--- config.mk ---
export PLATFORM = asap7
export DESIGN_NAME = uart_cmd_parser_flat
export DESIGN_NICKNAME = d
export VERILOG_FILES = /design/src/rtl/uart_cmd_parser_if.sv /design/src/rtl/uart_cmd_parser.sv /design/src/flat_wrapper.sv
export SDC_FILE = /design/constraint.sdc
export NUM_CORES = 1
export LEC_CHECK = 0
export BUFFER_PORTS_ARGS = -buffer_cell BUFx4_ASAP7_75t_R
export CAP_MARGIN = 40
export CORE_MARGIN = 0.75
export CORE_UTILIZATION = 58
export CORNER = BC
export CTS_CLUSTER_DIAMETER = 10
export DETAILED_ROUTE_END_ITERATION = 8
export MAX_ROUTING_LAYER = M5
export PLACE_DENSITY = 0.83
export SETUP_SLACK_MARGIN = 40.0
export SYNTH_ARGS = -nofsm -noshare
export SYNTH_HDL_FRONTEND = slang
export SYNTH_SLANG_ARGS = --single-unit
--- constraint.sdc ---
# times in ps, capacitances in fF
create_clock -name sys_clk -period 313 [get_ports sys_clk]
set_input_delay 15.65 -clock sys_clk [delete_from_list [all_inputs] [get_ports sys_clk]]
set_output_delay 15.65 -clock sys_clk [all_outputs]
set_load 2 [all_outputs]
--- src/rtl/uart_cmd_parser_if.sv ---
`default_nettype none
// ============================================================================
// Module   : uart_cmd_parser_if
// Brief    : UART byte stream plus register bus bundle for uart_cmd_parser.
// Revision : 1.0
// ============================================================================
interface uart_cmd_parser_if;
    // UART receive/transmit side
    logic [7:0] rx_data;
    logic       rx_done;
    logic [7:0] tx_data;
    logic       tx_wr;
    logic       tx_done;

    // Register bus side
    logic [7:0] reg_addr;
    logic [7:0] reg_wdata;
    logic       reg_we;
    logic       reg_re;
    logic [7:0] reg_rdata;

    // Status
    logic       busy;
    logic       frame_err;

    modport master (
        input  rx_data, rx_done, tx_done, reg_rdata,
        output tx_data, tx_wr, reg_addr, reg_wdata, reg_we, reg_re, busy, frame_err
    );

    modport slave (
        output rx_data, rx_done, tx_done, reg_rdata,
        input  tx_data, tx_wr, reg_addr, reg_wdata, reg_we, reg_re, busy, frame_err
    );
endinterface
`default_nettype wire

--- src/rtl/uart_cmd_parser.sv ---
`default_nettype none
// ============================================================================
// Module   : uart_cmd_parser
// Brief    : Decodes HEADER/OP/ADDR/N[/data] UART frames into single-beat
//            register writes and reads; read data is returned over the UART.
//            Optional write acknowledge byte enabled by macro UART_CMD_ACK_EN.
// Revision : 1.0
// ============================================================================
module uart_cmd_parser #(
    parameter logic [7:0]  HEADER         = 8'h12,
    parameter logic [7:0]  CMD_WR         = 8'h56,
    parameter logic [7:0]  CMD_RD         = 8'h34,
    parameter int unsigned TIMEOUT_CYCLES = 100000
) (
    input  logic               sys_clk,
    input  logic               sys_rst_n,
    uart_cmd_parser_if.master  bus
);
    localparam int unsigned     c_TW    = $clog2(TIMEOUT_CYCLES + 1);
    localparam logic [c_TW-1:0] c_TONE  = c_TW'(1);
    localparam logic [c_TW-1:0] c_TLAST = c_TW'(TIMEOUT_CYCLES - 1);

    localparam logic [3:0] c_IDLE    = 4'd0;
    localparam logic [3:0] c_OPC     = 4'd1;
    localparam logic [3:0] c_ADDR    = 4'd2;
    localparam logic [3:0] c_LEN     = 4'd3;
    localparam logic [3:0] c_WDATA   = 4'd4;
    localparam logic [3:0] c_RD_REQ  = 4'd5;
    localparam logic [3:0] c_RD_CAP  = 4'd6;
    localparam logic [3:0] c_TX_WAIT = 4'd7;
`ifdef UART_CMD_ACK_EN
    localparam logic [3:0] c_ACK      = 4'd8;
    localparam logic [7:0] c_ACK_BYTE = 8'hA5;
`endif

    logic [3:0]      r_state;
    logic            r_is_rd;
    logic [7:0]      r_count;
    logic [c_TW-1:0] r_timer;
    logic [7:0]      r_tx_data;
    logic            r_tx_wr;
    logic [7:0]      r_addr;
    logic [7:0]      r_wdata;
    logic            r_we;
    logic            r_re;
    logic            r_frame_err;

    logic            w_timed;
    logic            w_start;
    logic            w_timeout;

    // Inter-byte timer only runs while a frame is still being received
    assign w_timed   = (r_state == c_OPC) || (r_state == c_ADDR) ||
                       (r_state == c_LEN) || (r_state == c_WDATA);
    assign w_start   = (r_state == c_IDLE) && bus.rx_done && (bus.rx_data == HEADER);
    assign w_timeout = w_timed && !bus.rx_done && (r_timer >= c_TLAST);

    always_ff @(posedge sys_clk or negedge sys_rst_n) begin
        if (!sys_rst_n) begin
            r_timer <= '0;
        end else if (!w_timed) begin
            r_timer <= w_start ? c_TONE : '0;
        end else if (bus.rx_done) begin
            r_timer <= c_TONE;
        end else begin
            r_timer <= r_timer + c_TONE;
        end
    end

    always_ff @(posedge sys_clk or negedge sys_rst_n) begin
        if (!sys_rst_n) begin
            r_state     <= c_IDLE;
            r_is_rd     <= 1'b0;
            r_count     <= 8'd0;
            r_tx_data   <= 8'd0;
            r_tx_wr     <= 1'b0;
            r_addr      <= 8'd0;
            r_wdata     <= 8'd0;
            r_we        <= 1'b0;
            r_re        <= 1'b0;
            r_frame_err <= 1'b0;
        end else begin
            r_we        <= 1'b0;
            r_re        <= 1'b0;
            r_tx_wr     <= 1'b0;
            r_frame_err <= 1'b0;

            // Write address advances once its strobe has been presented
            if (r_we) begin
                r_addr <= r_addr + 8'd1;
            end

            case (r_state)
                c_IDLE: begin
                    if (w_start) begin
                        r_state <= c_OPC;
                    end
                end

                c_OPC: begin
                    if (bus.rx_done) begin
                        if (bus.rx_data == CMD_WR) begin
                            r_is_rd <= 1'b0;
                            r_state <= c_ADDR;
                        end else if (bus.rx_data == CMD_RD) begin
                            r_is_rd <= 1'b1;
                            r_state <= c_ADDR;
                        end else begin
                            r_frame_err <= 1'b1;
                            r_state     <= c_IDLE;
                        end
                    end else if (w_timeout) begin
                        r_frame_err <= 1'b1;
                        r_state     <= c_IDLE;
                    end
                end

                c_ADDR: begin
                    if (bus.rx_done) begin
                        r_addr  <= bus.rx_data;
                        r_state <= c_LEN;
                    end else if (w_timeout) begin
                        r_frame_err <= 1'b1;
                        r_state     <= c_IDLE;
                    end
                end

                c_LEN: begin
                    if (bus.rx_done) begin
                        r_count <= bus.rx_data;
                        if (bus.rx_data == 8'd0) begin
                            if (r_is_rd) begin
                                r_state <= c_IDLE;
                            end else begin
`ifdef UART_CMD_ACK_EN
                                r_state   <= c_ACK;
                                r_tx_data <= c_ACK_BYTE;
                                r_tx_wr   <= 1'b1;
`else
                                r_state   <= c_IDLE;
`endif
                            end
                        end else if (r_is_rd) begin
                            r_re    <= 1'b1;
                            r_state <= c_RD_REQ;
                        end else begin
                            r_state <= c_WDATA;
                        end
                    end else if (w_timeout) begin
                        r_frame_err <= 1'b1;
                        r_state     <= c_IDLE;
                    end
                end

                c_WDATA: begin
                    if (bus.rx_done) begin
                        r_wdata <= bus.rx_data;
                        r_we    <= 1'b1;
                        r_count <= r_count - 8'd1;
                        if (r_count == 8'd1) begin
`ifdef UART_CMD_ACK_EN
                            r_state   <= c_ACK;
                            r_tx_data <= c_ACK_BYTE;
                            r_tx_wr   <= 1'b1;
`else
                            r_state   <= c_IDLE;
`endif
                        end
                    end else if (w_timeout) begin
                        r_frame_err <= 1'b1;
                        r_state     <= c_IDLE;
                    end
                end

                // reg_re was raised on entry; read data arrives next cycle
                c_RD_REQ: begin
                    r_state <= c_RD_CAP;
                end

                c_RD_CAP: begin
                    r_tx_data <= bus.reg_rdata;
                    r_tx_wr   <= 1'b1;
                    r_state   <= c_TX_WAIT;
                end

                c_TX_WAIT: begin
                    if (bus.tx_done) begin
                        r_count <= r_count - 8'd1;
                        r_addr  <= r_addr + 8'd1;
                        if (r_count == 8'd1) begin
                            r_state <= c_IDLE;
                        end else begin
                            r_re    <= 1'b1;
                            r_state <= c_RD_REQ;
                        end
                    end
                end

`ifdef UART_CMD_ACK_EN
                c_ACK: begin
                    if (bus.tx_done) begin
                        r_state <= c_IDLE;
                    end
                end
`endif

                default: begin
                    r_state <= c_IDLE;
                end
            endcase
        end
    end

    assign bus.tx_data   = r_tx_data;
    assign bus.tx_wr     = r_tx_wr;
    assign bus.reg_addr  = r_addr;
    assign bus.reg_wdata = r_wdata;
    assign bus.reg_we    = r_we;
    assign bus.reg_re    = r_re;
    assign bus.busy      = (r_state != c_IDLE);
    assign bus.frame_err = r_frame_err;

endmodule
`default_nettype wire

--- src/flat_wrapper.sv ---
// flat-port wrapper written by rule: the top's interface ports become plain ports
module uart_cmd_parser_flat 
#(
    parameter logic [7:0]  HEADER         = 8'h12,
    parameter logic [7:0]  CMD_WR         = 8'h56,
    parameter logic [7:0]  CMD_RD         = 8'h34,
    parameter int unsigned TIMEOUT_CYCLES = 100000
)
  (sys_clk, sys_rst_n, bus_rx_data, bus_rx_done, bus_tx_done, bus_reg_rdata, bus_tx_data, bus_tx_wr, bus_reg_addr, bus_reg_wdata, bus_reg_we, bus_reg_re, bus_busy, bus_frame_err);
  uart_cmd_parser_if bus_i ();
  input  logic sys_clk;
  input  logic sys_rst_n;
  input wire logic [$bits(bus_i.rx_data)-1:0] bus_rx_data;
  input wire logic [$bits(bus_i.rx_done)-1:0] bus_rx_done;
  input wire logic [$bits(bus_i.tx_done)-1:0] bus_tx_done;
  input wire logic [$bits(bus_i.reg_rdata)-1:0] bus_reg_rdata;
  output wire logic [$bits(bus_i.tx_data)-1:0] bus_tx_data;
  output wire logic [$bits(bus_i.tx_wr)-1:0] bus_tx_wr;
  output wire logic [$bits(bus_i.reg_addr)-1:0] bus_reg_addr;
  output wire logic [$bits(bus_i.reg_wdata)-1:0] bus_reg_wdata;
  output wire logic [$bits(bus_i.reg_we)-1:0] bus_reg_we;
  output wire logic [$bits(bus_i.reg_re)-1:0] bus_reg_re;
  output wire logic [$bits(bus_i.busy)-1:0] bus_busy;
  output wire logic [$bits(bus_i.frame_err)-1:0] bus_frame_err;
  assign bus_i.rx_data = bus_rx_data;
  assign bus_i.rx_done = bus_rx_done;
  assign bus_i.tx_done = bus_tx_done;
  assign bus_i.reg_rdata = bus_reg_rdata;
  assign bus_tx_data = bus_i.tx_data;
  assign bus_tx_wr = bus_i.tx_wr;
  assign bus_reg_addr = bus_i.reg_addr;
  assign bus_reg_wdata = bus_i.reg_wdata;
  assign bus_reg_we = bus_i.reg_we;
  assign bus_reg_re = bus_i.reg_re;
  assign bus_busy = bus_i.busy;
  assign bus_frame_err = bus_i.frame_err;
  uart_cmd_parser #(.HEADER(HEADER), .CMD_WR(CMD_WR), .CMD_RD(CMD_RD), .TIMEOUT_CYCLES(TIMEOUT_CYCLES)) u_core (.sys_clk(sys_clk), .sys_rst_n(sys_rst_n), .bus(bus_i));
endmodule
# After elaboration in Yosys (flattened, before gate mapping)

Cells that the tools add are included.

Flip-flop bits (word level): 58
Input port bits: 20
Output and inout port bits: 29
Logic and storage cells: 91

Add/subtract/negate cells: 3
$lt $le $gt $ge: 1
Eq/ne operators: 16
Muxes and demuxes: 42
Reduce and logical (&&, ||, !) cells: 18

Operators by type and width:

| cell                    | number |
|---|---|
| $mux W8                 | 6 |
| $mux W4                 | 10 |
| $mux W17                | 2 |
| $pmux W4 S8             | 1 |
| $pmux W8 S3             | 1 |
| $add A17 B1 Y17 const B | 1 |
| $ge A17 B17 Y1 const B  | 1 |
| $mux W1                 | 17 |
| $eq A4 B3 Y1 const B    | 4 |
| $pmux W8 S2             | 1 |
| $add A8 B1 Y8 const B   | 1 |
| $eq A4 B2 Y1 const B    | 2 |
| $eq A8 B1 Y1 const B    | 1 |
| $eq A8 B5 Y1 const B    | 1 |
| $eq A8 B6 Y1 const B    | 1 |
| $eq A8 B7 Y1 const B    | 1 |
| $logic_not A8 Y1        | 1 |
| $sub A8 B1 Y8 const B   | 1 |
| $ne A2 B2 Y1 const B    | 3 |
| $reduce_and A3 Y1       | 2 |
| $eq A4 B1 Y1 const B    | 1 |
| $logic_and A1 B1 Y1     | 4 |
| $logic_not A4 Y1        | 1 |
| $pmux W1 S2             | 2 |
| other kinds (12)        | 14 |

# Longest topological paths before layout

Gate-level depths: netlist of the first run.

Depth in word-level cells: 9
Mapped depth: 8
Mapped depth without buffers: 6

# Worst setup path after synthesis of the first run

Ideal clock, no wire load.

Path type: register -> register
From: reg u_core.r_timer[1]
To: reg u_core.r_timer[16]
Setup time: 14.6 ps
Arrival time: 214.9 ps
Required time: 298.4 ps
Setup slack: 83.5 ps
Stages on the path, launching flop included: 7
Path buffers: 1
Clock period less this slack: 229.5 ps
Path through: DFFASRHQNx1 -> OR5x1 -> BUFx3 -> OR4x2 -> OR5x1 -> XOR2x2 -> AND2x4

Cells in the longest elaborated chain, start to end: 3

RTL lines:

| item                   | RTL line              | source |
|---|---|---|
| start, declared        | uart_cmd_parser.sv:39 | `logic [c_TW-1:0] r_timer;` |
| start signal, assigned | uart_cmd_parser.sv:62 | `r_timer <= w_start ? c_TONE : '0;` |
| start signal, assigned | uart_cmd_parser.sv:64 | `r_timer <= c_TONE;` |
| start signal, assigned | uart_cmd_parser.sv:66 | `r_timer <= r_timer + c_TONE;` |
| $add A17 B1 Y17        | uart_cmd_parser.sv:66 |  |
| $mux W17               | uart_cmd_parser.sv:63 | `end else if (bus.rx_done) begin` |
| $mux W17               | uart_cmd_parser.sv:61 | `end else if (!w_timed) begin` |

Every way passes these cells.
A chain may end at the register's enable or synchronous reset.

# Final worst setup path of the first run

From: reg u_core.r_state[0]
To: reg u_core.r_count[0]

Cells in the longest elaborated chain, start to end: 3
Elaborated cells on any way between the ends: 9
Classes of those cells: eq/ne: 6; mux: 1; reduce/logical: 2

RTL lines:

| item                                                                       | RTL line               | source |
|---|---|---|
| start, declared                                                            | uart_cmd_parser.sv:36  | `logic [3:0] r_state;` |
| start signal, assigned                                                     | uart_cmd_parser.sv:72  | `r_state <= c_IDLE;` |
| start signal, assigned                                                     | uart_cmd_parser.sv:96  | `r_state <= c_OPC;` |
| start signal, assigned                                                     | uart_cmd_parser.sv:104 | `r_state <= c_ADDR;` |
| $eq A4 B2 Y1 / $eq A4 B3 Y1 (equally long branches)                        | uart_cmd_parser.sv:93  | `case (r_state)` |
| $ne A2 B2 Y1 (no source line) / $reduce_bool A3 Y1 (equally long branches) | --                     |  |
| $reduce_and A4 Y1 (no source line)                                         | --                     |  |
| end signal, assigned                                                       | uart_cmd_parser.sv:130 | `r_count <= bus.rx_data;` |
| end signal, assigned                                                       | uart_cmd_parser.sv:159 | `r_count <= r_count - 8'd1;` |
| end signal, assigned                                                       | uart_cmd_parser.sv:188 | `r_count <= r_count - 8'd1;` |
| end, declared                                                              | uart_cmd_parser.sv:38  | `logic [7:0] r_count;` |

Parallel ways exist; a longest one is shown, timed or not.

==> flow_summary.toml, run 1 <==
[layout]
multiInputGateArea_um2 = 22.79
layout.cells.non_filler = 545
final_cell_mix = "DFFASRHQNx1, TIEHIx1, INVx1, BUFx4, AO21x1"
insertedDiodeCount = 0
postLayoutCoreUtil = 0.7414
register_area_um2 = 21.61
synthToLayoutAreaGrowth_pct = 25.22
finalNetCount = 494
num-fill-cells = 424
drive_gt1_frac = 0.3319

[placement]
gp_congestion = 0.6516
preCtsSetupSlack_ps = 63.56
place_inst = 504
dpl.hpwl_um = 651.9
io_buffers = 48

[floorplan]
die_h_um = 10.56
die_w_um = 10.56
io_pins = 49
initial_utilization = 0.5921
rows = 33
core_um2 = 80.35
dieArea_um2 = 111.4

[synthesis]
syn_avg_cell_area_um2 = 0.1383
yosysSeqAreaShare = 0.4542
synth_area_um2 = 47.58
synthDistinctLibCells = 35
synth-main-ff-cell = "DFFASRHQNx1"
synth_cells = 344
ys_seq_elements = 57
synth_warnings = 1
async_reset_ff_frac = 1.000

[cts]
clock_latency_ps = 45
cts.sinks = 57
cts_resized = 0
root_buffer = "BUFx2"
cts_max_level = 3
cts_tree = "built"
clock_path_buffers = 2
postCtsHoldBufs = 25
cts_setup_buffers = 0
numCtsBuffers = 9
clk_pin_slew_ps = 23

[sta]
period_needed_ps = 255.1
whs_ps = 3.662
tightest_slew_ps = 106.1
max_freq_mhz = 3920
rsz0062_at_grt = "false"
finalMaxSlewViolations = 0
finalHoldViolCount = 0
tns_ps = 0
setup_slack_ps = 57.90
maxSlewHeadroom = 0.6686
finalClockSkew_ps = 4.188
setup_viol = 0
finalCritPeriodShare = 0.8150

[worst_setup_path]
startpoint_type = "register"
end_kind = "register"
path_max_fanout = 12
r2r_slack_ps = 58
crit_type = "register to register"
r2r-start = "u_core.r_state[0]"
cp_data_required_time_ps = 347
ff2ff_path_depth = 6
critPathArrivalTime_ps = 290
r2r-end = "u_core.r_count[0]"

[grt]
grt_pass1_vias = 3297
grt_max_degree = 57
grt_pass1_wl_mm = 1.519
groute.usage.overall = 0.1368
globalRoute.totalOverflow = 0

[worst_hold_path]
worstHoldStart = "bus_rx_data[3]"
hp-class = "input port to register"
hold_end = "u_core.bus.reg_addr[3]"
hold_depth = 3

[power_and_ir_drop]
power_density_nw_per_um2 = 22300
ir_worst_vdd_v = 0.006348
p_leak_nw = 29.97

[run_status]
status = "finished clean"

[route]
drt_iter0_drc = 107
drc = 0
vias = 3654
viasPerCell = 6.705
drt_pass1_iterations = 4
ant_nets = 0
wl_um = 895
wl_per_cell_um = 1.642

[job]
maxCapViolations = 0
[Yosys cell counts (8+ instances only)]
cell type,count,share of area
NAND2x1,17,0.031
OR3x1,15,0.028
INVx1,48,0.044
AO21x1,36,0.066
OR2x2,8,0.015
AND2x2,23,0.042
OA21x2,10,0.021
AND3x1,22,0.040
DFFASRHQNx1,57,0.45
NOR2x1,16,0.029
BUFx2,11,0.017
OAI21x1,11,0.027
[area by class of cell]
cell class / instances / area share
multi-input combinational: 224 / 0.3825
sequential: 57 / 0.3627
timing repair buffer: 76 / 0.1172
tie: 57 / 0.04185
inverter: 49 / 0.03622
tap: 66 / 0.03231
clock buffer: 13 / 0.02301
clock inverter: 3 / 0.004161
[through the flow]
stage	area [um^2]	power, W
after floorplan	50.02	0.0009479
after global placement	56.13	0.001103
after detailed placement	56.13	0.001112
after CTS	59.57	0.001329
after global routing	59.57	0.001375
final	59.57	0.001328
[report_power, final]
group | leakage, nW | internal [W] | switching, W
clock network | 1.22 | 0.000105 | 0.000107
registers | 6.28 | 0.000361 | 0.0000867
logic | 22.5 | 0.000354 | 0.000314
total | 30.0 | 0.000820 | 0.000508
[logic make-up after synthesis]
kind of cell / Yosys count / synth area share
AND/OR/NAND/NOR: 132 / 0.2608
buffers and inverters: 62 / 0.06589
other: 1 / 0.0009194
XOR/XNOR: 11 / 0.03708
AO/OA/AOI/OAI: 81 / 0.1811
flip-flops: 57 / 0.4542
[sequential cells by signal (all words and copies together) (netlist names)]
| signal | flops |
|---|---|
| u_core.bus.reg_we | 1 |
| u_core.bus.frame_err | 1 |
| u_core.r_is_rd | 1 |
| u_core.r_count | 8 |
| u_core.bus.tx_wr | 1 |
| u_core.bus.reg_wdata | 8 |
| u_core.r_timer | 17 |
| u_core.bus.reg_re | 1 |
| u_core.r_state | 3 |
| u_core.bus.reg_addr | 8 |
| u_core.bus.tx_data | 8 |
[critical path: stages (launching register included)]
cell	delay, ps
DFFASRHQNx1	71
INVx2	20
OR4x1	32
INVx1	28
AO21x1	52
AND3x1	27
OR3x1	13
[worst max-delay path by stage]
stage,from,slack [ps],to,cells after the start
2_1_floorplan,u_core.r_timer[1],84,u_core.r_timer[16],6
3_3_place_gp,u_core.r_state[0],68,u_core.r_count[0],6
3_5_place_dp,u_core.r_state[0],64,u_core.r_count[0],6
4_1_cts,u_core.r_state[0],61,u_core.r_count[0],6
5_1_grt,u_core.r_state[0],49,u_core.r_count[0],6
6_report,u_core.r_state[0],58,u_core.r_count[0],6
[per-layer routing]
metal  GRT usage  wire, um
M2        0.2506       323
M3        0.2012       446
M4       0.02705        88
M5       0.03919        36
M6             -         0
M7             -         0
Power figures use the tool's default switching activity.
==> run 2, diff against run 1 <==
--- a/config.mk
+++ b/config.mk
@@ -8,12 +8,12 @@
 export BUFFER_PORTS_ARGS = -buffer_cell BUFx4_ASAP7_75t_R
 export CAP_MARGIN = 40
 export CORE_MARGIN = 0.75
-export CORE_UTILIZATION = 58
+export CORE_UTILIZATION = 53
 export CORNER = BC
 export CTS_CLUSTER_DIAMETER = 10
 export DETAILED_ROUTE_END_ITERATION = 8
 export MAX_ROUTING_LAYER = M5
-export PLACE_DENSITY = 0.83
+export PLACE_DENSITY = 0.81
 export SETUP_SLACK_MARGIN = 40.0
 export SYNTH_ARGS = -nofsm -noshare
 export SYNTH_HDL_FRONTEND = slang
==> constraint.sdc (replaced) <==
# times in ps, capacitances in fF
create_clock -name sys_clk -period 208 [get_ports sys_clk]
set_input_delay 10.4 -clock sys_clk [delete_from_list [all_inputs] [get_ports sys_clk]]
set_output_delay 10.4 -clock sys_clk [all_outputs]
set_load 2 [all_outputs]
==> run 2 against run 1 <==
Total power up 87%. Die area up 8.1%. Critical path depth down 1. Sequential share of layout area is 6.3 points lower. Critical path type unchanged. Count of clock-buffer cells in the layout down 4. Cell count rose by 19%. Critical endpoint is now u_core.r_timer[16]. Register-to-register slack worse by 57 ps. Clock power increased by 28%. Largest cell class unchanged. Highest routed layer unchanged.
==> flow_summary.toml, run 2 (synthesis gave the netlist of run 1 again) <==
[power_and_ir_drop]
switchingPower_w = 0.0009793
p_int_w = 0.001499
ir_worst_vdd_v = 0.01355
power_w = 0.002479
seq_power_share = 0.263
p_leak_nw = 45.13
p_comb_frac = 0.628
power_frac_clock = 0.110
power_density_nw_per_um2 = 34330
power.share.switching = 0.3951

[placement]
gp_congestion = 0.6566
preCtsSetupSlack_ps = 2.273
place_inst = 530
postPlaceCellArea_um2 = 58.82
dpl.hpwl_um = 689.2
io_buffers = 48

[layout]
finish.instance_area_um2 = 72.20
num-fill-cells = 254
final_common_cell = "BUFx3"
finalNetCount = 594
final_cell_mix = "BUFx3, DFFASRHQNx1, TIEHIx1, BUFx2, BUFx4"
largest_reg_flops = 17
insertedDiodeCount = 0
drive_gt1_frac = 0.4940
synthToLayoutAreaGrowth_pct = 51.76
layout.cells.non_filler = 647
regMostFlops = "u_core.r_timer"

[sta]
period_needed_ps = 206.9
finalHoldViolCount = 0
maxSlewHeadroom = 0.7756
setup_slack_ps = 1.134
tightest_slew_ps = 71.80
rsz0062_at_grt = "true"
finalClockSkew_ps = 5.674
finalCritPeriodShare = 0.9945
finalMaxSlewViolations = 0
max_freq_mhz = 4834
setup_viol = 0

[route]
wl_m3_um = 752
wl_mm = 1.404
wl_per_cell_um = 2.170
drt_pass1_iterations = 4
wl_m2_um = 429
drc = 0
wl_m4_um = 164
ant_nets = 0
vias = 4529
drt_iter0_drc = 141
viasPerCell = 7.000

[floorplan]
dieArea_um2 = 120.4
rows = 34
die_w_um = 10.97
die_h_um = 10.97
initial_utilization = 0.5484
io_pins = 49
core_um2 = 86.75

[cts]
cts.sinks = 57
clk_pin_slew_ps = 25
cts_max_level = 3
clock_latency_ps = 48
cts_tree = "built"
clock_path_buffers = 2
root_buffer = "BUFx2"
numCtsBuffers = 9

[worst_setup_path]
critPathArrivalTime_ps = 243
end_kind = "register"
worstPathCellList = "OR5x1, OR4x2, OR5x1, XOR2x2, AND2x4"
path_buf_inv = 0
cp_data_required_time_ps = 245
crit_slowest_cell = "DFFASRHQNx1"
startpoint_type = "register"
path_max_fanout = 4
cpMostUsedCell = "OR5x1"
max_stage_delay_ps = 46
crit_family = "simple AND/OR/NAND/NOR gates"
r2r_slack_ps = 1
crit_type = "register to register"

[job]
maxCapViolations = 0

[grt]
grt_max_degree = 58
globalRoute.totalOverflow = 0
groute.usage.overall = 0.1590
grt_pass1_vias = 3919
grt_pass1_wl_mm = 1.907

[run_status]
status = "finished clean"

[worst_hold_path]
hp-class = "input port to register"
-- run 2: cell types whose count changed in the layout (fill, tap and decap cells not counted), sizes merged --
cell / delta
BUF: +96
INV: +4
-- run 2: power groups by stage --
stage               Clock (W)  Sequential, W  Combinational [W]
global placement            0       0.000655            0.00111
CTS                  0.000268       0.000635            0.00136
global route         0.000284       0.000657            0.00159
finish               0.000272       0.000651            0.00156
detailed placement          0       0.000658            0.00111
floorplan                   0       0.000662           0.000813
-- run 2: repair_timing --
item                                   CTS  global route
hold buffers                            33             8
gates cloned                             2             0
gates resized for setup                 54            26
setup endpoints to repair               56            58
setup buffers                           38            19
endpoints found under the hold margin   84            26
pin swaps                               32            28
-- run 2: final cells by class --
type | instances | area, um^2 | area share
multi-input cells | 224 | 24.79 | 0.3433
flip-flops and latches | 57 | 21.61 | 0.2993
repair buffers | 176 | 17.67 | 0.2448
tie cells | 57 | 2.493 | 0.03453
inverters | 49 | 2.362 | 0.03271
well taps | 68 | 1.983 | 0.02746
clock buffers | 9 | 0.6561 | 0.009087
clock inverters | 7 | 0.6415 | 0.008885
-- run 2: per-layer routing --
layer	vias to the layer above	share of wire	GRT usage
M4	69	0.12	0.03306
M2	2413	0.31	0.2709
M1	1586	-	-
M3	461	0.54	0.2532
M7	-	0	-
M6	0	0	-
M5	0	0.040	0.03920
-- run 2: worst paths after layout --
check | startpoint | end | cells past startpoint
worst max register to register | u_core.r_timer[0] | u_core.r_timer[16] | 5
worst max-delay path | u_core.r_timer[0] | u_core.r_timer[16] | 5
worst min-delay path | bus_rx_done | u_core.bus.reg_re | 3
worst min register to register | u_core.r_is_rd | u_core.r_is_rd | 1
min in group asynchronous | sys_rst_n | u_core.r_timer[12] | 4
max in group asynchronous | sys_rst_n | u_core.bus.reg_re | 5
-- run 2: stage by stage --
step	setup TNS, ps	hold WS, ps	utilization
after floorplan	-22.89	-6.504	-
after global placement	0	30.71	0.6780
after detailed placement	0	30.81	0.6780
after CTS	0	1.375	0.7871
after global routing	-0.7762	1.987	0.8323
final	0	4.362	0.8323
-- run 2: worst register-to-register path, stage delays in order, from the launching register on --
cell         delay [ps]
DFFASRHQNx1          46
OR5x1                38
OR4x2                38
OR5x1                34
XOR2x2               28
AND2x4               14
==> run 3, diff against run 2 <==
--- a/config.mk
+++ b/config.mk
@@ -7,13 +7,16 @@
 export LEC_CHECK = 0
 export BUFFER_PORTS_ARGS = -buffer_cell BUFx4_ASAP7_75t_R
 export CAP_MARGIN = 40
+export CELL_PAD_IN_SITES_DETAIL_PLACEMENT = 0
+export CELL_PAD_IN_SITES_GLOBAL_PLACEMENT = 1
 export CORE_MARGIN = 0.75
-export CORE_UTILIZATION = 53
+export CORE_UTILIZATION = 42
 export CORNER = BC
 export CTS_CLUSTER_DIAMETER = 10
 export DETAILED_ROUTE_END_ITERATION = 8
+export GPL_ROUTABILITY_DRIVEN = 0
 export MAX_ROUTING_LAYER = M5
-export PLACE_DENSITY = 0.81
+export PLACE_DENSITY = 0.8
 export SETUP_SLACK_MARGIN = 40.0
 export SYNTH_ARGS = -nofsm -noshare
 export SYNTH_HDL_FRONTEND = slang
==> run 3 against run 2 <==
First-iteration DRC count fell by 38%. Largest cell class unchanged. Count of clock-buffer cells in the layout grew 7. Cell count is 1.5% lower. Worst hold slack worse by 1.7 ps. Combinational power fell by 6%. Sequential cell count unchanged. Sequential share of layout area up 0.49 points. Via count decreased by 11%. Fmax rose by 0.14%. Clock power up 31%. Die area up 22%. Clock skew decreased by 2.7 ps.
==> flow_summary.toml, run 3 (synthesis gave the netlist of run 1 again) <==
[layout]
finalNetCount = 574
insertedDiodeCount = 0
postLayoutCoreUtil = 0.6374
drive_gt1_frac = 0.4669
layout.cells.non_filler = 637
final_cell_mix = "DFFASRHQNx1, TIEHIx1, BUFx2, BUFx4"
largest_reg_flops = 17
regMostFlops = "u_core.r_timer"
synthToLayoutAreaGrowth_pct = 49.31

[worst_setup_path]
path_max_fanout = 4
crit_slowest_cell = "DFFASRHQNx1"
end_kind = "register"
max_stage_delay_ps = 46
r2r-start = "u_core.r_timer[0]"
crit_start = "u_core.r_timer[0]"
cpMostUsedCell = "OR5x1"
critPathArrivalTime_ps = 238
crit_type = "register to register"
cp_data_required_time_ps = 239
worstPathCellList = "OR5x1, OR4x2, OR5x1, XOR2x2, AND2x4"
startpoint_type = "register"

[grt]
grtUsagem3 = 0.1872
grt_max_degree = 44
grt_pass1_wl_mm = 1.781
groute.usage.overall = 0.1219
grtUsagem4 = 0.02366
grt_pass1_vias = 3744
busiest_layer = "M2"
grt_use_m2 = 0.2171
globalRoute.totalOverflow = 0

[power_and_ir_drop]
switchingPower_w = 0.0008866
power.share.switching = 0.3578
p_comb_frac = 0.594
power_density_nw_per_um2 = 34880
power_frac_clock = 0.144
p_leak_nw = 43.31
seq_power_share = 0.262
p_int_w = 0.001591
power_w = 0.002478
ir_worst_vdd_v = 0.01798

[cts]
cts_max_level = 3
clk_pin_slew_ps = 21
numCtsBuffers = 9
root_buffer = "BUFx2"
clock_latency_ps = 44
clock_path_buffers = 2
cts_tree = "built"
cts.sinks = 57

[route]
drc = 0
drt_iter0_drc = 88
vias = 4040
viasPerCell = 6.342
wl_per_cell_um = 1.746
drt_pass1_iterations = 4
ant_nets = 0
wl_mm = 1.112

[placement]
dpl.hpwl_um = 712.7
place_inst = 540
io_buffers = 48

[sta]
period_needed_ps = 206.6
maxSlewHeadroom = 0.5454
finalHoldViolCount = 0
tightest_slew_ps = 145.5
setup_viol = 0
rsz0062_at_grt = "true"
finalClockSkew_ps = 2.999
max_freq_mhz = 4841
finalMaxSlewViolations = 0
finalCritPeriodShare = 0.9931

[floorplan]
core_um2 = 111.5
die_h_um = 12.14
io_pins = 49
rows = 39
die_w_um = 12.14
initial_utilization = 0.4269
dieArea_um2 = 147.4

[worst_hold_path]
hp-class = "input port to async pin"

[run_status]
status = "finished clean"

[job]
maxCapViolations = 0
-- run 3: changes by cell type in the layout (fill, tap and decap cells not counted), moves of 2 or more --
cell	previous run	this run
AND2x4	11	17
NOR2x2	9	7
INVx1	42	44
BUFx12	0	3
BUFx6f	21	24
INVx3	3	1
BUFx8	0	2
AND2x2	13	7
NOR2x1	7	9
BUFx3	61	44
INVx5	5	0
BUFx2	50	48
BUFx12f	4	2
-- run 3: critical path, delay by kind of cell, from the launching register on --
kind	cells	cell delay [ps]
DFF	1	46
and+or+nand+nor	4	121
xor gates and xnor gates	1	26
-- run 3: cell type report --
| type | instances | area, um^2 |
|---|---|---|
| Inverter | 49 | 2.289 |
| Clock buffer | 16 | 1.852 |
| Sequential cell | 57 | 21.61 |
| Tap cell | 78 | 2.274 |
| Fill cell | 581 | 40.42 |
| Tie cell | 57 | 2.493 |
| Multi-Input combinational cell | 226 | 25.15 |
| Timing Repair Buffer | 154 | 15.37 |
-- run 3: power groups by stage --
stage / logic (W) / clock network, W / registers, W
CTS: 0.00139 / 0.000360 / 0.000642
detailed placement: 0.00111 / 0 / 0.000657
global route: 0.00152 / 0.000375 / 0.000657
global placement: 0.00110 / 0 / 0.000655
finish: 0.00147 / 0.000356 / 0.000650
floorplan: 0.000813 / 0 / 0.000662
-- run 3: stage by stage --
| step | setup TNS, ps | instance area (um^2) | setup slack (ps) | hold WS [ps] |
|---|---|---|---|---|
| floorplan | -22.89 | 50.86 | -14.10 | -6.504 |
| global placement | 0 | 59.05 | 6.394 | 31.11 |
| detailed placement | 0 | 59.05 | 4.691 | 31.47 |
| CTS | 0 | 69.26 | 1.799 | 1.578 |
| global route | -2.563 | 71.03 | -2.563 | 0.6900 |
| finish | 0 | 71.03 | 1.431 | 2.656 |
-- run 3: path summary, 6_finish.rpt --
check	to	slack, ps	cells after the start
min in group sys_clk	u_core.bus.tx_data[0]	4	3
min	u_core.r_timer[5]	3	4
max reg2reg	u_core.r_timer[16]	1	5
max	u_core.r_timer[16]	1	5
min reg2reg	u_core.r_count[4]	43	1
max in group asynchronous	u_core.r_count[3]	121	5
-- run 3: timing repair --
item                                    in CTS  in global routing
setup buffers                               31                  8
cloned                                       6                  1
resized for setup                           55                 19
endpoints found under the setup margin      55                 55
pin swaps                                   32                 30
hold buffers                                35                  0
endpoints found under the hold margin       83                  0
-- run 3: routing by layer --
metal	wire length, um	up-vias
M4	100	30
M3	552	233
M5	29	0
M1	-	1550
M2	430	2227
M7	0	-
M6	0	0
